Note: the PDK is modified. The flow below ran on ASAP7 with modified .lib files, in which the cells' delays, pin capacitances and power were randomly rescaled. The results are therefore not those of the original ASAP7. The other PDK files (.lef, .gds, wire RC) are unchanged.

==> src/rtl/pipe_field_controller.sv <==
// -----------------------------------------------------------------------------
// pipe_field_controller
//
// Game controller for a scrolling-pipe game. It runs the IDLE/PLAY/GAME_OVER
// state machine and scrolls NUM_PIPES obstacle pipes from right to left. When a
// pipe leaves the screen it is moved back to the right and gets a new random gap
// centre taken from a 10-bit LFSR. The block detects collisions of the bird with
// a pipe or with the screen floor, and keeps a saturating count of pipes passed.
//
// Ports
//   clk          : system clock
//   reset        : synchronous, active-high reset
//   tick         : one-cycle frame strobe; pipes move and the score changes
//                  only on a tick
//   start_button : debounced start level
//   bird_y       : top edge of the bird, px
//   pipe_x       : left edge of pipe i at [11*i +: 11]
//   pipe_gap_y   : gap centre of pipe i at [10*i +: 10]
//   state        : 00 IDLE, 01 PLAY, 10 GAME_OVER
//   collision    : high from the hit tick until the FSM leaves GAME_OVER
//   score        : pipes passed, saturating
// -----------------------------------------------------------------------------
module pipe_field_controller #(
  parameter int          SCREEN_WIDTH  = 640,
  parameter int          SCREEN_HEIGHT = 480,
  parameter int          NUM_PIPES     = 3,
  parameter int          PIPE_WIDTH    = 30,
  parameter int          PIPE_GAP      = 100,
  parameter int          PIPE_SPACING  = 220,
  parameter int          SCROLL_STEP   = 4,
  parameter int          BIRD_X        = 200,
  parameter int          BIRD_WIDTH    = 20,
  parameter int          BIRD_HEIGHT   = 20,
  parameter int          SCORE_WIDTH   = 8,
  parameter logic [9:0]  LFSR_SEED     = 10'h2A5
) (
  input  logic                     clk,
  input  logic                     reset,
  input  logic                     tick,
  input  logic                     start_button,
  input  logic [9:0]               bird_y,
  output logic [11*NUM_PIPES-1:0]  pipe_x,
  output logic [10*NUM_PIPES-1:0]  pipe_gap_y,
  output logic [1:0]               state,
  output logic                     collision,
  output logic [SCORE_WIDTH-1:0]   score
);

  typedef enum logic [1:0] {
    S_IDLE      = 2'b00,
    S_PLAY      = 2'b01,
    S_GAME_OVER = 2'b10
  } state_e;

  // All collision/pass geometry is evaluated on 12 bits so no sum can wrap.
  localparam logic [11:0] BIRD_X_12   = 12'(BIRD_X);
  localparam logic [11:0] BIRD_W_12   = 12'(BIRD_WIDTH);
  localparam logic [11:0] BIRD_H_12   = 12'(BIRD_HEIGHT);
  localparam logic [11:0] SCREEN_H_12 = 12'(SCREEN_HEIGHT);
  localparam logic [11:0] PIPE_W_12   = 12'(PIPE_WIDTH);
  localparam logic [11:0] HALF_GAP_12 = 12'(PIPE_GAP / 2);
  localparam logic [11:0] STEP_12     = 12'(SCROLL_STEP);

  localparam logic [10:0] STEP_11     = 11'(SCROLL_STEP);
  // Respawn keeps the spacing: x - step + NUM_PIPES*spacing, folded into one add.
  localparam logic [10:0] RESPAWN_11  = 11'(NUM_PIPES * PIPE_SPACING - SCROLL_STEP);

  localparam logic [9:0]  GAP_MIN     = 10'(PIPE_GAP / 2);
  localparam logic [9:0]  GAP_MAX     = 10'(SCREEN_HEIGHT - PIPE_GAP / 2 - 1);
  localparam logic [9:0]  GAP_HOME    = 10'(SCREEN_HEIGHT / 2);

  localparam int          CNT_W       = $clog2(NUM_PIPES + 1);
  localparam int          SUM_W       = SCORE_WIDTH + CNT_W + 1;
  localparam logic [SCORE_WIDTH-1:0] SCORE_MAX = {SCORE_WIDTH{1'b1}};

  function automatic logic [10:0] x_home(input int idx);
    return 11'(SCREEN_WIDTH + idx * PIPE_SPACING);
  endfunction

  // ---------------------------------------------------------------------------
  // State
  // ---------------------------------------------------------------------------
  state_e                  state_q,       state_d;
  logic [10:0]             x_q   [NUM_PIPES];
  logic [10:0]             x_d   [NUM_PIPES];
  logic [9:0]              gap_q [NUM_PIPES];
  logic [9:0]              gap_d [NUM_PIPES];
  logic [SCORE_WIDTH-1:0]  score_q,       score_d;
  logic                    collision_q,   collision_d;
  logic [9:0]              lfsr_q,        lfsr_d;
  logic                    start_prev_q,  start_prev_d;

  logic                    hit;
  logic [NUM_PIPES-1:0]    pass;
  logic [9:0]              new_gap;
  logic [SUM_W-1:0]        pass_cnt;
  logic [SUM_W-1:0]        score_sum;
  logic [SCORE_WIDTH-1:0]  score_next;

  // ---------------------------------------------------------------------------
  // LFSR and gap draw: x^10 + x^7 + 1, free-running in every state.
  // ---------------------------------------------------------------------------
  assign lfsr_d       = {lfsr_q[8:0], lfsr_q[9] ^ lfsr_q[6]};
  assign start_prev_d = start_button;

  always_comb begin
    if (lfsr_q < GAP_MIN)      new_gap = GAP_MIN;
    else if (lfsr_q > GAP_MAX) new_gap = GAP_MAX;
    else                       new_gap = lfsr_q;
  end

  // ---------------------------------------------------------------------------
  // Collision and pass detection from the current registers (before motion).
  // ---------------------------------------------------------------------------
  // NOTE: combinational blocks use blocking '=' so later statements see the
  // values just computed; the clocked block uses '<=' so every flop samples the
  // pre-edge values together.
  always_comb begin
    hit = (12'(bird_y) + BIRD_H_12) > SCREEN_H_12;
    for (int i = 0; i < NUM_PIPES; i++) begin
      if ((BIRD_X_12 + BIRD_W_12 > 12'(x_q[i])) &&
          (BIRD_X_12 < 12'(x_q[i]) + PIPE_W_12) &&
          ((12'(bird_y) < 12'(gap_q[i]) - HALF_GAP_12) ||
           (12'(bird_y) + BIRD_H_12 > 12'(gap_q[i]) + HALF_GAP_12))) begin
        hit = 1'b1;
      end
    end
  end

  // A pipe is passed on the tick its right edge crosses from right of BIRD_X to
  // at-or-left of it; the step is moved to the right-hand side to avoid wrap.
  always_comb begin
    pass_cnt = '0;
    for (int i = 0; i < NUM_PIPES; i++) begin
      pass[i]  = (12'(x_q[i]) + PIPE_W_12 > BIRD_X_12) &&
                 (12'(x_q[i]) + PIPE_W_12 <= BIRD_X_12 + STEP_12);
      pass_cnt = pass_cnt + SUM_W'(pass[i]);
    end
    score_sum  = SUM_W'(score_q) + pass_cnt;
    score_next = (score_sum > SUM_W'(SCORE_MAX)) ? SCORE_MAX
                                                 : score_sum[SCORE_WIDTH-1:0];
  end

  // ---------------------------------------------------------------------------
  // Next-state logic
  // ---------------------------------------------------------------------------
  // NOTE: every variable gets its hold value first, so no path through the case
  // leaves one unassigned and no latch is inferred.
  always_comb begin
    state_d     = state_q;
    x_d         = x_q;
    gap_d       = gap_q;
    score_d     = score_q;
    collision_d = collision_q;

    unique case (state_q)
      S_IDLE: begin
        // The start cycle itself never moves pipes, even with tick high.
        if (start_button) state_d = S_PLAY;
      end

      S_PLAY: begin
        if (tick) begin
          if (hit) begin
            state_d     = S_GAME_OVER;
            collision_d = 1'b1;
          end else begin
            for (int i = 0; i < NUM_PIPES; i++) begin
              if (x_q[i] >= STEP_11) begin
                x_d[i] = x_q[i] - STEP_11;
              end else begin
                x_d[i]   = x_q[i] + RESPAWN_11;
                gap_d[i] = new_gap;
              end
            end
            score_d = score_next;
          end
        end
      end

      S_GAME_OVER: begin
        if (start_button && !start_prev_q) begin
          state_d     = S_IDLE;
          score_d     = '0;
          collision_d = 1'b0;
          for (int i = 0; i < NUM_PIPES; i++) begin
            x_d[i]   = x_home(i);
            gap_d[i] = GAP_HOME;
          end
        end
      end

      default: begin
        // Unreachable encoding 2'b11: recover to a clean IDLE field.
        state_d     = S_IDLE;
        score_d     = '0;
        collision_d = 1'b0;
        for (int i = 0; i < NUM_PIPES; i++) begin
          x_d[i]   = x_home(i);
          gap_d[i] = GAP_HOME;
        end
      end
    endcase
  end

  // ---------------------------------------------------------------------------
  // Registers
  // ---------------------------------------------------------------------------
  // NOTE: the per-pipe arrays are a handful of flops, not a RAM, so they are
  // reset together with the rest of the state.
  always_ff @(posedge clk) begin
    if (reset) begin
      state_q      <= S_IDLE;
      score_q      <= '0;
      collision_q  <= 1'b0;
      lfsr_q       <= LFSR_SEED;
      start_prev_q <= 1'b0;
      for (int i = 0; i < NUM_PIPES; i++) begin
        x_q[i]   <= x_home(i);
        gap_q[i] <= GAP_HOME;
      end
    end else begin
      state_q      <= state_d;
      score_q      <= score_d;
      collision_q  <= collision_d;
      lfsr_q       <= lfsr_d;
      start_prev_q <= start_prev_d;
      for (int i = 0; i < NUM_PIPES; i++) begin
        x_q[i]   <= x_d[i];
        gap_q[i] <= gap_d[i];
      end
    end
  end

  // ---------------------------------------------------------------------------
  // Outputs
  // ---------------------------------------------------------------------------
  for (genvar g = 0; g < NUM_PIPES; g++) begin : g_out
    assign pipe_x[11*g +: 11]     = x_q[g];
    assign pipe_gap_y[10*g +: 10] = gap_q[g];
  end

  assign state     = state_q;
  assign collision = collision_q;
  assign score     = score_q;

endmodule

==> config.mk <==
export PLATFORM = asap7
export DESIGN_NAME = pipe_field_controller
export DESIGN_NICKNAME = d
export VERILOG_FILES = /design/src/rtl/pipe_field_controller.sv
export SDC_FILE = /design/constraint.sdc
export NUM_CORES = 1
export LEC_CHECK = 0
export BUFFER_PORTS_ARGS = -buffer_cell BUFx4_ASAP7_75t_R
export CORE_ASPECT_RATIO = 0.8
export CORE_MARGIN = 0.75
export CORE_UTILIZATION = 33
export CORNER = TC
export CTS_CLUSTER_DIAMETER = 15
export DETAILED_ROUTE_END_ITERATION = 6
export SYNTH_ARGS = -nofsm -noshare
export SYNTH_HDL_FRONTEND = slang
export SYNTH_SLANG_ARGS = --single-unit
export TC_NLDM_LIB_FILES = /design/modified/asap7sc7p5t_AO_RVT_TT_nldm_211120.lib /design/modified/asap7sc7p5t_INVBUF_RVT_TT_nldm_220122.lib /design/modified/asap7sc7p5t_OA_RVT_TT_nldm_211120.lib /design/modified/asap7sc7p5t_SIMPLE_RVT_TT_nldm_211120.lib /design/modified/asap7sc7p5t_SEQ_RVT_TT_nldm_220123.lib
==> constraint.sdc <==
# times in ps, capacitances in fF
create_clock -name clk -period 620 [get_ports clk]
set_clock_uncertainty 10 [all_clocks]
set_input_delay 0 -clock clk [delete_from_list [all_inputs] [get_ports clk]]
set_output_delay 0 -clock clk [all_outputs]
set_load 2 [all_outputs]
==> asap7_excerpts/config.mk <==
# From asap7/config.mk (excerpt)
# The design's config.mk overrides what is set with ?=.
export DONT_USE_CELLS          = *x1p*_ASAP7* *xp*_ASAP7*
export DONT_USE_CELLS          += SDF* ICG*
export PLACE_DENSITY ?= 0.60
export MIN_ROUTING_LAYER       ?= M2
export MIN_CLK_ROUTING_LAYER   ?= M4
export MAX_ROUTING_LAYER       ?= M7
==> asap7_excerpts/tech.lef <==
# From asap7/lef/asap7_tech_1x_201209.lef (excerpt)
LAYER M2
  TYPE ROUTING ;
  DIRECTION HORIZONTAL ;
  WIDTH 0.018 ;
  PITCH 0.045 0.036 ;
END M2
LAYER M3
  TYPE ROUTING ;
  DIRECTION VERTICAL ;
  PITCH 0.036 ;
  WIDTH 0.018 ;
END M3
LAYER M4
  TYPE ROUTING ;
  DIRECTION HORIZONTAL ;
  PITCH 0.048 ;
  WIDTH 0.024 ;
END M4
LAYER M5
  TYPE ROUTING ;
  DIRECTION VERTICAL ;
  PITCH 0.048 ;
  WIDTH 0.024 ;
END M5
LAYER M6
  TYPE ROUTING ;
  DIRECTION HORIZONTAL ;
  PITCH 0.064 ;
  WIDTH 0.032 ;
END M6
LAYER M7
  TYPE ROUTING ;
  DIRECTION VERTICAL ;
  PITCH 0.064 ;
  WIDTH 0.032 ;
  TYPE ROUTING ;
  DIRECTION VERTICAL ;
END M7
# From asap7/lef/asap7sc7p5t_28_R_1x_220121a.lef (excerpt)
SITE asap7sc7p5t
  CLASS CORE ;
  SIZE 0.054 BY 0.270 ;
END asap7sc7p5t
==> asap7_excerpts/setRC.tcl <==
# From asap7/setRC.tcl (excerpt)
# kohm/um and fF/um, for estimates until the routed wires are extracted.
set_layer_rc -layer M2 -resistance 4.62311E-02 -capacitance 1.84542E-01
set_layer_rc -layer M3 -resistance 3.63251E-02 -capacitance 1.53955E-01
set_layer_rc -layer M4 -resistance 2.03083E-02 -capacitance 1.89434E-01
set_layer_rc -layer M5 -resistance 1.93005E-02 -capacitance 1.71593E-01
set_layer_rc -layer M6 -resistance 1.18619E-02 -capacitance 1.76146E-01
set_layer_rc -layer M7 -resistance 1.25311E-02 -capacitance 1.47030E-01
set_wire_rc -signal -resistance 3.23151E-02 -capacitance 1.73323E-01
set_wire_rc -clock -resistance 5.13971E-02 -capacitance 1.44549E-01
==> asap7_excerpts/modified/cells.lib <==
/* Modified .lib (not the original ASAP7 values) */
/* Excerpt of the modified library that the flow read. It holds, for a selection of cell families,
   the type with the most instances after synthesis of the first run. It also covers part of the
   worst setup path after synthesis of the first run. Delay tables are given for some arcs of that
   path, cut to the rows and columns near its slews and loads. Of an arc's conditions, only those
   that set its delay on the path are kept. Further tables are examples, with their first few index
   points only. Units and nominal conditions, the same in each file, are given once. Everything else
   is left out. */
/* /design/modified/asap7sc7p5t_AO_RVT_TT_nldm_211120.lib (modified) */
library (asap7sc7p5t_AO_RVT_TT_nldm_211120) {
  delay_model : table_lookup;
  capacitive_load_unit (1,ff);
  leakage_power_unit : "1pW";
  time_unit : "1ps";
  voltage_unit : "1V";
  nom_voltage : 0.7;
  lu_table_template (delay_template_7x7_x1) {
    variable_1 : input_net_transition;
    variable_2 : total_output_net_capacitance;
  }
  power_lut_template (power_template_7x7_x1) {
    variable_1 : input_transition_time;
    variable_2 : total_output_net_capacitance;
  }
  cell (AO21x1_ASAP7_75t_R) {
    area : 0.08748;
    leakage_power () {
      value : 117.693;
    }
    pin (Y) {
      direction : output;
      function : "(A1 * A2) + (B)";
      max_capacitance : 46.08;
      timing () {
        related_pin : "B";
        timing_sense : positive_unate;
        timing_type : combinational;
        when : "(!A1 * A2)";
        cell_rise (delay_template_7x7_x1) {
          index_1 ("20, 40, 80, 160");
          index_2 ("0.72, 1.44");
          values ( \
            "20.3313, 23.7414", \
            "24.8926, 28.3568", \
            "31.0867, 34.637", \
            "39.1094, 42.8808" \
          );
        }
      }
      internal_power () {
        related_pin : "B";
        when : "(!A1 * !A2)";
        rise_power (power_template_7x7_x1) {
          index_1 ("5, 10, 20");
          index_2 ("0.72, 1.44");
          values ( \
            "0.101072, 0.105126", \
            "0.096912, 0.100737", \
            "0.092836, 0.0960597" \
          );
        }
      }
    }
    pin (A1) {
      direction : input;
      capacitance : 0.528224;
    }
    pin (A2) {
      direction : input;
      capacitance : 0.541519;
    }
    pin (B) {
      direction : input;
      capacitance : 0.5422;
    }
  }
}
/* /design/modified/asap7sc7p5t_INVBUF_RVT_TT_nldm_220122.lib (modified) */
library (asap7sc7p5t_INVBUF_RVT_TT_nldm_211120) {
  lu_table_template (delay_template_7x7_x1) {
    variable_1 : input_net_transition;
    variable_2 : total_output_net_capacitance;
  }
  cell (BUFx2_ASAP7_75t_R) {
    area : 0.0729;
    leakage_power () {
      value : 76.3986;
    }
    pin (Y) {
      direction : output;
      function : "A";
      max_capacitance : 92.16;
      timing () {
        related_pin : "A";
        timing_sense : positive_unate;
        timing_type : combinational;
        cell_rise (delay_template_7x7_x1) {
          index_1 ("5, 10, 20, 40");
          index_2 ("1.44, 2.88");
          values ( \
            "28.6223, 34.2261", \
            "31.6268, 37.1129", \
            "37.0869, 42.6101", \
            "46.1406, 51.8368" \
          );
        }
      }
    }
    pin (A) {
      direction : input;
      capacitance : 0.491537;
    }
  }
  cell (INVx1_ASAP7_75t_R) {
    area : 0.04374;
    leakage_power () {
      value : 40.4155;
    }
    pin (Y) {
      direction : output;
      function : "!A";
      max_capacitance : 46.08;
      timing () {
        related_pin : "A";
        timing_sense : negative_unate;
        timing_type : combinational;
        cell_fall (delay_template_7x7_x1) {
          index_1 ("40, 80");
          index_2 ("0.72, 1.44");
          values ( \
            "13.5344, 18.1791", \
            "17.7047, 24.1923" \
          );
        }
      }
    }
    pin (A) {
      direction : input;
      capacitance : 0.638526;
    }
  }
}
/* /design/modified/asap7sc7p5t_OA_RVT_TT_nldm_211120.lib (modified) */
library (asap7sc7p5t_OA_RVT_TT_nldm_211120) {
  lu_table_template (delay_template_7x7_x1) {
    variable_1 : input_net_transition;
    variable_2 : total_output_net_capacitance;
  }
  cell (OA21x2_ASAP7_75t_R) {
    area : 0.10206;
    leakage_power () {
      value : 94.2457;
    }
    pin (Y) {
      direction : output;
      function : "(A1 * B) + (A2 * B)";
      max_capacitance : 92.16;
      timing () {
        related_pin : "A1";
        timing_sense : positive_unate;
        timing_type : combinational;
        cell_rise (delay_template_7x7_x1) {
          index_1 ("5, 10, 20");
          index_2 ("1.44, 2.88, 5.76");
          values ( \
            "19.5625, 22.9828, 28.9194", \
            "20.973, 24.391, 30.3202", \
            "24.0431, 27.4092, 33.3489" \
          );
        }
      }
    }
    pin (A1) {
      direction : input;
      capacitance : 0.654527;
    }
    pin (A2) {
      direction : input;
      capacitance : 0.690171;
    }
    pin (B) {
      direction : input;
      capacitance : 0.675732;
    }
  }
}
/* /design/modified/asap7sc7p5t_SIMPLE_RVT_TT_nldm_211120.lib (modified) */
library (asap7sc7p5t_SIMPLE_RVT_TT_nldm_211120) {
  lu_table_template (delay_template_7x7_x1) {
    variable_1 : input_net_transition;
    variable_2 : total_output_net_capacitance;
  }
  power_lut_template (power_template_7x7_x1) {
    variable_1 : input_transition_time;
    variable_2 : total_output_net_capacitance;
  }
  cell (AND3x1_ASAP7_75t_R) {
    area : 0.08748;
    leakage_power () {
      value : 67.5092;
    }
    pin (Y) {
      direction : output;
      function : "(A * B * C)";
      max_capacitance : 46.08;
      timing () {
        related_pin : "A";
        timing_sense : positive_unate;
        timing_type : combinational;
        cell_rise (delay_template_7x7_x1) {
          index_1 ("40, 80");
          index_2 ("1.44, 2.88, 5.76");
          values ( \
            "57.717, 68.5719, 88.2225", \
            "68.6676, 79.6114, 99.6531" \
          );
        }
      }
    }
    pin (A) {
      direction : input;
      capacitance : 0.619243;
    }
    pin (B) {
      direction : input;
      capacitance : 0.580666;
    }
    pin (C) {
      direction : input;
      capacitance : 0.579904;
    }
  }
  cell (FAx1_ASAP7_75t_R) {
    area : 0.20412;
    leakage_power () {
      value : 173.995;
    }
    pin (CON) {
      direction : output;
      function : "(!A * !B) + (!A * !CI) + (!B * !CI)";
      max_capacitance : 46.08;
      timing () {
        related_pin : "CI";
        timing_sense : negative_unate;
        timing_type : combinational;
        when : "(!A * B)";
        cell_rise (delay_template_7x7_x1) {
          index_1 ("20, 40, 80");
          index_2 ("1.44, 2.88");
          values ( \
            "32.7506, 45.6494", \
            "40.2098, 53.1147", \
            "52.7259, 68.0529" \
          );
        }
      }
    }
    pin (SN) {
      direction : output;
      function : "(A * B * !CI) + (A * !B * CI) + (!A * B * CI) + (!A * !B * !CI)";
      max_capacitance : 46.08;
    }
    pin (A) {
      direction : input;
      capacitance : 1.82696;
    }
    pin (B) {
      direction : input;
      capacitance : 1.99671;
    }
    pin (CI) {
      direction : input;
      capacitance : 1.49446;
    }
  }
  cell (NAND2x1_ASAP7_75t_R) {
    area : 0.08748;
    leakage_power () {
      value : 82.112;
    }
    pin (Y) {
      direction : output;
      function : "(!A) + (!B)";
      max_capacitance : 46.08;
      timing () {
        related_pin : "A";
        timing_sense : negative_unate;
        timing_type : combinational;
        cell_fall (delay_template_7x7_x1) {
          index_1 ("40, 80");
          index_2 ("1.44, 2.88");
          values ( \
            "21.6911, 28.6044", \
            "27.2822, 36.1297" \
          );
        }
      }
    }
    pin (A) {
      direction : input;
      capacitance : 0.851557;
    }
    pin (B) {
      direction : input;
      capacitance : 0.851685;
    }
  }
  cell (NOR2x1_ASAP7_75t_R) {
    area : 0.08748;
    leakage_power () {
      value : 46.7758;
    }
    pin (Y) {
      direction : output;
      function : "(!A * !B)";
      max_capacitance : 46.08;
      timing () {
        related_pin : "A";
        timing_sense : negative_unate;
        timing_type : combinational;
        cell_rise (delay_template_7x7_x1) {
          index_1 ("5, 10, 20");
          index_2 ("0.72, 1.44");
          values ( \
            "10.4457, 13.6034", \
            "12.138, 15.3206", \
            "14.8248, 18.3663" \
          );
        }
      }
    }
    pin (A) {
      direction : input;
      capacitance : 1.13154;
    }
    pin (B) {
      direction : input;
      capacitance : 1.14941;
    }
  }
  cell (OR3x1_ASAP7_75t_R) {
    area : 0.08748;
    leakage_power () {
      value : 67.1748;
    }
    pin (Y) {
      direction : output;
      function : "(A) + (B) + (C)";
      max_capacitance : 46.08;
      timing () {
        related_pin : "C";
        timing_sense : positive_unate;
        timing_type : combinational;
        cell_fall (delay_template_7x7_x1) {
          index_1 ("20, 40");
          index_2 ("0.72, 1.44, 2.88, 5.76");
          values ( \
            "29.2927, 32.669, 38.2391, 47.9173", \
            "32.7594, 36.1689, 41.7775, 51.4285" \
          );
        }
      }
    }
    pin (A) {
      direction : input;
      capacitance : 0.550103;
    }
    pin (B) {
      direction : input;
      capacitance : 0.514348;
    }
    pin (C) {
      direction : input;
      capacitance : 0.514614;
    }
  }
  cell (TIELOx1_ASAP7_75t_R) {
    area : 0.04374;
    leakage_power () {
      value : 1.2748;
    }
    pin (L) {
      direction : output;
      function : "0";
    }
  }
  cell (XNOR2x2_ASAP7_75t_R) {
    area : 0.16038;
    leakage_power () {
      value : 227.076;
    }
    pin (Y) {
      direction : output;
      function : "(A * B) + (!A * !B)";
      max_capacitance : 92.16;
      timing () {
        related_pin : "A";
        timing_sense : positive_unate;
        timing_type : combinational;
        when : "B";
        cell_rise (delay_template_7x7_x1) {
          index_1 ("5, 10");
          index_2 ("1.44, 2.88");
          values ( \
            "26.366, 30.8157", \
            "27.7562, 32.2053" \
          );
        }
      }
      internal_power () {
        related_pin : "B";
        when : "!A";
        rise_power (power_template_7x7_x1) {
          index_1 ("5, 10");
          index_2 ("1.44, 2.88, 5.76");
          values ( \
            "0.528866, 0.537331, 0.545649", \
            "0.524591, 0.532705, 0.540718" \
          );
        }
      }
    }
    pin (A) {
      direction : input;
      capacitance : 1.20609;
    }
    pin (B) {
      direction : input;
      capacitance : 1.16603;
    }
  }
}
/* /design/modified/asap7sc7p5t_SEQ_RVT_TT_nldm_220123.lib (modified) */
library (asap7sc7p5t_SEQ_RVT_TT_nldm_220123) {
  lu_table_template (delay_template_7x7) {
    variable_1 : input_net_transition;
    variable_2 : total_output_net_capacitance;
  }
  power_lut_template (passive_power_template_7x1) {
    variable_1 : input_transition_time;
  }
  cell (DFFHQNx1_ASAP7_75t_R) {
    area : 0.2916;
    leakage_power () {
      value : 188.384;
    }
    pin (QN) {
      direction : output;
      function : "IQN";
      max_capacitance : 46.08;
      timing () {
        related_pin : "CLK";
        timing_sense : non_unate;
        timing_type : rising_edge;
        cell_rise (delay_template_7x7) {
          index_1 ("5, 10");
          index_2 ("2.88, 5.76, 11.52");
          values ( \
            "93.124, 113.884, 150.754", \
            "95.8274, 116.584, 153.455" \
          );
        }
      }
    }
    pin (CLK) {
      direction : input;
      capacitance : 0.455747;
      internal_power () {
        when : "(!D * !QN)";
        fall_power (passive_power_template_7x1) {
          index_1 ("5, 10");
          values ( \
            "0.935354, 0.92976" \
          );
        }
      }
    }
    pin (D) {
      direction : input;
      capacitance : 0.536469;
    }
    ff (IQN,IQNN) {
      clocked_on : "CLK";
      next_state : "!D";
    }
  }
}
(results with the modified .lib)
# Yosys cells after proc, flatten, opt, wreduce, memory -nomap -nowiden
# Cells that the tools add are included.
# Widths: inputs -> output; s select.
# word_totals
out_inout_bits,74
inputBits,14
reg_bits,85
elab_cells,121
# op_classes
addsub,19
n_reduce_logical,21
n_eq_ne,10
n_mux,33
bitwise_logic,2
order_cmp,25
# op_table
cell,count
$mux 33,3
$pmux 33 s3,1
$mux 30,3
$pmux 30 s3,1
$mux 10,5
$add 11x5->12 const B,3
$gt 12x8->1 const B,3
$le 12x8->1 const B,3
$lt 10x12->1,3
$lt 8x12->1 const A,3
$add 10x6->11 const B,3
$add 11x10->11 const B,3
$ge 11x3->1 const B,3
$gt 8x11->1 const A,3
$mux 11,3
$sub 10x6->11 const B,3
$sub 11x3->11 const B,3
$mux 8,4
$gt 12x11->1,2
$pmux 8 s3,1
$ne 2x2->1 const B,8
$reduce_and 5->1,3
$gt 12x9->1 const B,1
$reduce_and 4->1,3
20 further kinds,39

# Logic depth before layout (Yosys ltp)
# Gate-level depths: netlist of the first run.
# depth
ltp_word,11
mapped_depth,16
depth_no_buf,13

# Least setup slack after synthesis of the first run
# OpenSTA, ideal clock, no wires.
# synth_timing
path_type,register to register
from,reg x_q (netlist bit pipe_x[30])
to,reg score_q[2] (netlist: score[2])
required_ps,578.3
period_less_slack_ps,664.8
setup_time_ps,31.7
path_buffers,1
path_stages_with_launch,15
setup_slack_ps,-44.8
arrival_time_ps,623.2
path_cell_list,DFFHQNx1 -> AND3x1 -> INVx1 -> OR5x1 -> FAx1 -> NAND2x1 -> FAx1 -> INVx1 -> OR3x1 -> OR3x1 -> INVx1 -> AND3x1 -> AO21x1 -> AO32x1 -> BUFx2
# synth_via
elab_chain_cells,10
elab_cells_between_ends,18
classes_between,add/sub: 3; order compare: 5; eq/ne: 1; mux: 5; reduce/logical: 4
# synth_rtl
element,line_no,text
start: declaration,84,logic [10:0] x_q [NUM_PIPES];
start signal: indexed assignment,219,x_q[i] <= x_home(i);
start signal: indexed assignment,229,x_q[i] <= x_d[i];
$add 11x5->12,"122, 135, 136",
$gt 12x8->1 / $le 12x8->1 (equally long branches),"135, 136",
$logic_and 1x1->1,135,pass[i] = (12'(x_q[i]) + PIPE_W_12 > BIRD_X_12) &&
$add 2x1->3,137,pass_cnt = pass_cnt + SUM_W'(pass[i]);
$add 8x3->9,139,score_sum = SUM_W'(score_q) + pass_cnt;
$gt 9x8->1,140,score_next = (score_sum > SUM_W'(SCORE_MAX)) ? SCORE_MAX
$mux 8,140,
$mux 8,164,if (hit) begin
$mux 8,163,if (tick) begin
$pmux 8 s3,156,unique case (state_q)
end signal: assignment,224,score_q <= score_d;
end: declaration,88,"logic [SCORE_WIDTH-1:0] score_q, score_d;"
# Several ways; a longest one is shown, not always the timed one. The select of a mux whose other input is x is not followed.
# A chain may end at the register's enable or synchronous reset.

# Worst setup path after layout of the first run
# layout_timing
from,reg gap_q (netlist bit pipe_gap_y[23])
to,reg x_q (netlist bit pipe_x[29])
# layout_via
elab_chain_cells,7
elab_cells_between_ends,9
classes_between,add/sub: 2; order compare: 2; eq/ne: 1; mux: 1; reduce/logical: 3
# layout_rtl
element,line_no,text
start: declaration,86,logic [9:0] gap_q [NUM_PIPES];
start signal: indexed assignment,230,gap_q[i] <= gap_d[i];
$sub 10x6->11 / $add 10x6->11 (equally long branches),"123, 124",
$lt 10x12->1 / $gt 11x11->1 (equally long branches),"123, 124",
$logic_or 1x1->1 *,123,((12'(bird_y) < 12'(gap_q[i]) - HALF_GAP_12) ||
$logic_and 1x1->1 *,122,(BIRD_X_12 < 12'(x_q[i]) + PIPE_W_12) &&
$mux 1 *,121,if ((BIRD_X_12 + BIRD_W_12 > 12'(x_q[i])) &&
$ne 2x2->1 (no source line) *,--,
$reduce_and 4->1 (no source line) *,--,
# Every way passes the cells marked *; elsewhere a longest branch is shown, timed or not.

# Cells and area after synthesis of the first run, for the excerpt's cell types
# synth_cell_usage
cell_type,count,total_area_um2
INVx1,103,4.505
AO21x1,86,7.523
DFFHQNx1,76,22.162
BUFx2,63,4.593
AND3x1,50,4.374
NAND2x1,43,3.762
OR3x1,43,3.762
OA21x2,39,3.980
XNOR2x2,35,5.613
NOR2x1,29,2.537
FAx1,3,0.612
TIELOx1,1,0.044
other types (37),309,38.929
all cells,880,102.395

# Slew, load and delay along the worst setup path after synthesis of the first run
# OpenSTA, ideal clock, no wires.
# synth_launch
path_type,register to register
launch_clock_arrival_ps,0.0
# synth_path_arcs
cell_type,arc,edges,input_slew_ps,output_load_fF,arc_delay_ps,t_out_ps
DFFHQNx1,CLK -> QN,rise -> rise,0.0,3.81,97.1,97.1
AND3x1,A -> Y,rise -> rise,69.8,2.55,74.3,171.4
INVx1,A -> Y,rise -> fall,48.5,0.44,12.4,183.8
OR5x1,C -> Y,fall -> fall,13.9,1.49,46.7,230.6
FAx1,CI -> SN,fall -> rise,21.1,1.89,68.0,298.5
NAND2x1,A -> Y,rise -> fall,77.9,1.49,27.3,325.8
FAx1,CI -> CON,fall -> rise,28.7,2.61,46.5,372.3
INVx1,A -> Y,rise -> fall,77.0,0.89,18.9,391.2
OR3x1,C -> Y,fall -> fall,22.1,3.73,41.5,432.7
OR3x1,C -> Y,fall -> fall,30.0,1.17,33.1,465.8
INVx1,A -> Y,fall -> rise,14.6,1.74,14.8,480.6
AND3x1,C -> Y,rise -> rise,19.4,3.03,61.0,541.6
AO21x1,B -> Y,rise -> rise,54.4,0.44,25.8,567.4
AO32x1,A3 -> Y,rise -> rise,11.6,0.49,25.4,592.8
BUFx2,A -> Y,rise -> rise,14.0,0.54,30.4,623.2
# synth_path_end
arrival_time_ps,623.2
required_ps,578.3
setup_slack_ps,-44.8

(results with the modified .lib)
==> results of run 1 <==
[path summary, 6_finish.rpt]
path | start | end | slack, ps | depth (start not counted)
worst max-delay path | pipe_gap_y[23] | pipe_x[29] | -33 | 13
worst min-delay path | reset | pipe_x[24] | 4 | 6
worst max register to register | pipe_gap_y[23] | pipe_x[29] | -33 | 13
worst min register to register | lfsr_q[8] | lfsr_q[9] | 68 | 1
[registers in the layout, summed over array words and instances (netlist names)]
register	flops
collision	1
lfsr_q	10
pipe_gap_y	27
pipe_x	27
score	8
start_prev_q	1
state	2
[metal layers]
layer	wire length, microns	share of wire
M5	46	0.016
M6	0	0
M2	1172	0.42
M3	1321	0.47
M7	0	0
M4	283	0.10
[kinds of logic after synthesis]
group           Yosys count
flops                    76
simple gates            290
other cells               1
buf+inv                 185
fa+ha+maj                 5
xor+xnor                 44
compound gates          279
[power by group through the flow]
stage / clock network [W] / logic (W) / registers (W)
2_1_floorplan: 0 / 0.0000930 / 0.000255
3_3_place_gp: 0 / 0.000113 / 0.000257
3_5_place_dp: 0 / 0.000113 / 0.000257
4_1_cts: 0.000106 / 0.000120 / 0.000246
5_1_grt: 0.000111 / 0.000127 / 0.000247
6_report: 0.000105 / 0.000123 / 0.000246
[layout by cell type (no fill, tap or decap), types with 23 or more instances in the layout]
master,n
OA21x2,39
BUFx6f,36
OR3x1,43
NOR2x1,28
AND2x2,36
AO32x1,24
BUFx4,87
NAND2x1,42
INVx1,102
OAI21x1,23
XNOR2x2,35
AO21x1,84
BUFx3,127
DFFHQNx1,73
AND3x1,47
[final cells by class]
class | count | area [sq um] | area share
Clock inverter | 6 | 0.5395 | 0.004210
Tie cell | 9 | 0.3937 | 0.003072
Tap cell | 116 | 3.383 | 0.02640
Inverter | 104 | 4.578 | 0.03573
Sequential cell | 76 | 22.21 | 0.1733
Clock buffer | 10 | 1.356 | 0.01058
Timing Repair Buffer | 252 | 25.35 | 0.1979
Multi-Input combinational cell | 623 | 70.32 | 0.5488
[tightest hold or removal path, cell delays in order]
cell and delay [ps]:
BUFx2 22, BUFx2 28, BUFx4 47, NOR2x1 14, OA211x2 31, OR2x2 21
[per-stage QoR]
stage	setup slack, ps	util	std cells	TNS, ps	power (W)
finish	-32.67	0.4163	1196	-910.2	0.0004739
floorplan	-33.80	-	888	-149.8	0.0003482
detailed placement	-45.46	0.3945	1144	-931.1	0.0003702
global placement	-44.37	0.3945	1144	-823.0	0.0003702
global route	-48.07	0.4163	1196	-1790	0.0004851
CTS	-26.54	0.4116	1189	-717.2	0.0004722
[timing repair]
item                                    CTS  global route
resized for setup                        19            18
cloned                                    4             1
endpoints found under the setup margin   51            65
pin swaps                                19            44
setup buffers                            16             6
hold buffers                              9             0
hold endpoints to repair                 23             0
==> results.tsv, run 1 <==
stage	metric	value	unit
critical_path	WP buf/inv	3	
logic_synthesis	share of Yosys cell area claimed by the top area cell type	0.2164	
clocking	Clock Latency Late Sink	117	ps
power	clock group share of total power	0.222	
logic_synthesis	Yosys warning total	1	
logic_synthesis	synth top area cells	DFFHQNx1, AO21x1, XNOR2x2	
cells_and_area	Layout area overhead	25.13	%
power	register share of total power	0.519	
status	violated checks	negative setup slack	
run	Max-Cap Viols	0	
logic_synthesis	Synth Instances	880	
logic_synthesis	simple-gate share of the synthesized area	0.2730	
placement	dpl hpwl	2.172	mm
die	Starting Density	0.3327	
cells_and_area	nets	1092	
logic_synthesis	flops & latches, synth	76	
global_route	global-route wire length before repair	4.290	mm
sta	# setup viols final	55	
power	Switching Fraction	0.2566	
logic_synthesis	combinational family with the most area after synthesis	compound AO/OA/AOI/OAI gates	
logic_synthesis	asr flop ratio synth	0	
sta	Hold Violations, Final	0	
logic_synthesis	prevailing post-synth register cell	DFFHQNx1	
critical_path	CP Capture Type	flop	
logic_synthesis	sequential-to-total area share from yosys stat	0.2164	
route	routed vias/inst	7.563	
logic_synthesis	synth unique cells	49	
critical_path	Arrival @ worst endpoint	744	ps
clocking	CTS Buf Count	9	
logic_synthesis	Avg Cell Area, Syn	0.1164	sq um
sta	unrepaired setup endpoints after global routing	yes	
logic_synthesis	Adder-Cell Fraction of Synth Area	0.008543	
critical_path	CP Max Fanout	10	
clocking	Root Buffer	BUFx4	
status	status	complete, but fails checks	
power	pwr dens	3699	mW/mm^2
cells_and_area	ANT cells	0	
global_route	grt M3 use	0.1785	
route	vias	9045	
die	Die W	21.19	microns
die	site row count	58	
global_route	M2 Use GR	0.2313	
logic_synthesis	biggest area consumer among synthesized cells	DFFHQNx1	
power	Leak	99.75	nW
sta	post-layout min period	652.7	ps
die	die height	17.26	microns
sta	period utilization	1.053	
critical_path	CP peak stage delay	111	ps
route	post-route ant nets	0	
global_route	GRT busiest layer	M2	
placement	gpl congestion	0.5840	
global_route	total gr overflow	0	
sta	fmax	1532	MHz
power	switching power	0.0001216	W
critical_path	critical path data required time	711	ps
route	drc violations	0	
die	core area	307.8	sq um
global_route	GRT M4 Usage	0.02049	
clocking	CTS Sinks	76	
sta	Worst Tran Pin Value	165.4	ps
clocking	Worst-path clk slew	44	ps
cells_and_area	share of layout cells above drive strength 1	0.4398	
logic_synthesis	Synth Cell Area	102.4	sq um
cells_and_area	final instance area	128.1	sq um
logic_synthesis	compound-cell area share of the yosys netlist	0.3229	
cells_and_area	Layout fillers	1558	
global_route	vias in the first global route	8060	
global_route	largest net degree at the start of global routing	22	
clocking	clk buf depth	2	
power	Comb pwr share	0.259	
placement	dpl cell area	121.4	sq um
die	num ports	88	
placement	IO Port Bufs	78	
clocking	CTS tree	done	
sta	hold slack	4.444	ps
sta	PnR worst setup slack	-32.67	ps
critical_path	Setup CP Type	flop to flop	
route	1st-iter DRT viols	188	
logic_synthesis	most frequent cells after synthesis	INVx1, AO21x1, DFFHQNx1, BUFx2, AND3x1	
global_route	gr usage total	0.09154	
logic_synthesis	xor and xnor fraction of the mapped netlist area	0.06906	
hold_path	Tightest Hold Check Type	primary input to flop	
sta	Slew headroom	0.4832	
die	die footprint	365.7	sq um
route	Pre-antenna DRT Iters	4	
critical_path	crit-path cells	BUFx3, INVx2, AND3x1, OA21x2, OA31x2, OA211x2, OA211x2, AO221x2, AND2x4, AND4x2, BUFx3, AO32x1, OA21x2	
logic_synthesis	most numerous cell in the Yosys netlist	INVx1	
sta	Slew Limit Fails	0	
route	Wirelength per Cell	2.361	microns
critical_path	Top delay family on crit path	compound AO/OA/AOI/OAI gates	
critical_path	CP Launch Type	flop	
power	maximum vdd drop	0.001383	V
critical_path	Crit-path slowest cell	DFFHQNx1	
power	Power Internal	0.0003522	W
clocking	CTS H-Tree Depth	3	
route	final wirelength	2.824	mm
Note: power is estimated with default switching activity, not from simulation.
==> inputs of run 2 (changes only) <==
--- a/config.mk
+++ b/config.mk
@@ -12,6 +12,7 @@
 export CORNER = TC
 export CTS_CLUSTER_DIAMETER = 15
 export DETAILED_ROUTE_END_ITERATION = 6
+export SETUP_SLACK_MARGIN = 5.0
 export SYNTH_ARGS = -nofsm -noshare
 export SYNTH_HDL_FRONTEND = slang
 export SYNTH_SLANG_ARGS = --single-unit
(results with the modified .lib)
==> run 2 against run 1 <==
The flow still finishes with violations (negative setup slack). Count of clock-buffer cells in the layout grew 3. Clock power grew 15%. Non-clock buffer count shrank 2. Via count shrank 0.88%. Power grew 3.1%. Final cell count shrank 0.33%. Flip-flop and latch count is the same. Critical path type unchanged. Critical endpoint is now pipe_x[31]. Largest cell class unchanged.
==> results.tsv, run 2 (synthesis gave the netlist of run 1 again) <==
stage	metric	value	unit	change
status	status	complete, but fails checks		unchanged
status	violated checks	negative setup slack		unchanged
die	num ports	88		unchanged
sta	hold slack	11.36	ps	was 4.444 ps
global_route	global-route wire length before repair	4.275	mm	was 4.290 mm
placement	gpl congestion	0.5939		was 0.5840
critical_path	Top delay family on crit path	simple AND/OR/NAND/NOR gates		was compound AO/OA/AOI/OAI gates
sta	Slew Limit Fails	0		unchanged
sta	Hold Violations, Final	0		unchanged
power	Comb pwr share	0.249		was 0.259
global_route	vias in the first global route	7917		was 8,060
global_route	largest net degree at the start of global routing	33		was 22
power	switching power	0.0001179	W	was 0.0001216 W
cells_and_area	Layout area overhead	24.79	%	was 25.13%
power	pwr dens	3826	mW/mm^2	was 3699 mW/mm^2
hold_path	Tightest Hold Check Type	primary input to flop		unchanged
route	1st-iter DRT viols	195		was 188
cells_and_area	most common cell after layout, fill and taps aside	BUFx3		unchanged
critical_path	CP Capture Type	flop		unchanged
sta	total negative setup slack	-1029	ps	was -910.2 ps
critical_path	CP Max Fanout	7		was 10
cells_and_area	most frequent cells in the layout	BUFx3, INVx1, BUFx4		unchanged
hold_path	WHS Path Cells	5		was 6
route	drc violations	0		unchanged
placement	IO Port Bufs	78		unchanged
sta	PnR worst setup slack	-36.26	ps	was -32.67 ps
power	register share of total power	0.504		was 0.519
cells_and_area	post-route insts no fill	1192		was 1,196
die	Die W	21.19	microns	unchanged
sta	fmax	1524	MHz	was 1532 MHz
die	core area	307.8	sq um	unchanged
route	Pre-antenna DRT Iters	4		unchanged
critical_path	R2R cell count	13		unchanged
sta	unrepaired setup endpoints after global routing	yes		unchanged
route	final wirelength	2.826	mm	was 2.824 mm
sta	post-layout min period	656.3	ps	was 652.7 ps
cells_and_area	ANT cells	0		unchanged
cells_and_area	Core Util, Final	0.4151		was 0.4163
die	Starting Density	0.3327		unchanged
die	die height	17.26	microns	unchanged
critical_path	critical path data required time	708	ps	was 711 ps
power	maximum vdd drop	0.001668	V	was 0.001383 V
route	top layer in use	M5		unchanged
route	WL M3	1.294	mm	was 1.321 mm
power	Switching Fraction	0.2412		was 0.2566
route	post-route ant nets	0		unchanged
route	routed vias/inst	7.521		was 7.563
sta	period utilization	1.058		was 1.053
cells_and_area	share of layout cells above drive strength 1	0.4377		was 0.4398
route	vias	8965		was 9,045
critical_path	Crit-path slowest cell	DFFHQNx1		unchanged
run	Max-Cap Viols	0		unchanged
hold_path	worst hold endpoint	pipe_x[30]		was pipe_x[24]
clocking	Worst-path clk slew	42	ps	was 44 ps
critical_path	crit-path cells	BUFx6f, OR2x6, XNOR2x2, OA21x2, AO221x1, OR4x1, NOR2x1, AO221x2, AND2x4, BUFx6f, AND3x4, AND4x1, OA21x2		was BUFx3, INVx2, AND3x1, OA21x2, OA31x2, OA211x2, OA211x2, AO221x2, AND2x4, AND4x2, BUFx3, AO32x1, OA21x2
placement	dpl hpwl	2.193	mm	was 2.172 mm
power	clock group share of total power	0.247		was 0.222
critical_path	CP peak stage delay	115	ps	was 111 ps
clocking	CTS H-Tree Depth	3		unchanged
critical_path	Worst R2R End	pipe_x[31]		was pipe_x[29]
power	Power Internal	0.0003708	W	was 0.0003522 W
global_route	gr usage total	0.09094		was 0.09154
critical_path	flop-to-flop setup slack	-36	ps	was -33 ps
clocking	Root Buffer	BUFx4		unchanged
placement	placed insts	1145		was 1,144
power	Leak	98.68	nW	was 99.75 nW
sta	# setup viols final	56		was 55
sta	Worst Tran Pin Value	211.7	ps	was 165.4 ps
clocking	clk buf depth	2		unchanged
clocking	Clock Latency Late Sink	115	ps	was 117 ps
die	die footprint	365.7	sq um	unchanged
critical_path	RR Startpoint	pipe_gap_y[22]		was pipe_gap_y[23]
clocking	CTS Sinks	76		unchanged
critical_path	WP buf/inv	2		was 3
clocking	CTS tree	done		unchanged
route	Wirelength per Cell	2.371	microns	was 2.361 microns
critical_path	Setup CP Type	flop to flop		unchanged
placement	Post-Place Setup Slack	-54.66	ps	was -45.46 ps
die	site row count	58		unchanged
route	M2 WL	1.176	mm	was 1.172 mm
critical_path	Arrival @ worst endpoint	744	ps	about the same
clocking	CTS Buf Count	9		unchanged
critical_path	CP Launch Type	flop		unchanged
sta	Slew headroom	0.3384		was 0.4832
route	M4 wire length	301	microns	was 283 microns
hold_path	worst hold start	reset		unchanged
cells_and_area	nets	1088		was 1,092
global_route	total gr overflow	0		unchanged
[run 2: worst min-delay path: stages]
cell and delay [ps]:
BUFx2 22, BUFx2 29, BUFx4 43, BUFx2 56, AOI21x1 16
[run 2: area by class of cell]
cell class                 instances  area [sq um]
multi-input combinational        621         70.20
sequential                        76         22.21
clock inverter                     3        0.2479
tie                                9        0.3937
clock buffer                      13         2.027
tap                              116         3.383
fill                            1585         180.0
inverter                         104         4.578
timing repair buffer             250         24.74
[run 2: worst max-delay path by stage]
stage | to | slack (ps) | cells after the start | startpoint
global placement | pipe_gap_y[27] | -49 | 14 | pipe_gap_y[21]
detailed placement | pipe_x[6] | -55 | 14 | pipe_gap_y[21]
CTS | pipe_gap_y[27] | -31 | 14 | pipe_gap_y[22]
global route | pipe_gap_y[27] | -48 | 13 | pipe_gap_y[22]
floorplan | score[2] | -34 | 14 | pipe_x[30]
finish | pipe_x[31] | -36 | 13 | pipe_gap_y[22]
[run 2: metrics by stage]
step | total power [W] | cell area (sq um)
after floorplan | 0.0003482 | 104.1
after global routing | 0.0004994 | 127.8
after detailed placement | 0.0003716 | 121.5
after global placement | 0.0003714 | 121.5
after CTS | 0.0004878 | 126.6
final | 0.0004888 | 127.8
[run 2: power by group through the flow]
| stage | clock, W | combinational, W | sequential [W] |
|---|---|---|---|
| after global placement | 0 | 0.000114 | 0.000257 |
| after detailed placement | 0 | 0.000114 | 0.000257 |
| after floorplan | 0 | 0.0000931 | 0.000255 |
| after CTS | 0.000122 | 0.000120 | 0.000246 |
| after global routing | 0.000126 | 0.000126 | 0.000247 |
| final | 0.000121 | 0.000122 | 0.000246 |
[run 2: timing repair]
item,CTS,global route
resized for setup,19,10
cloned,3,0
hold buffers,9,0
setup buffers,11,8
pin swaps,16,14
endpoints found under the hold margin,22,0
endpoints found under the setup margin,64,64
[run 2: per-layer routing]
metal	vias up	global-route usage
M7	-	0
M6	0	0
M5	0	0.01361
M4	60	0.02640
M3	591	0.1747
M2	4827	0.2272
M1	3487	-
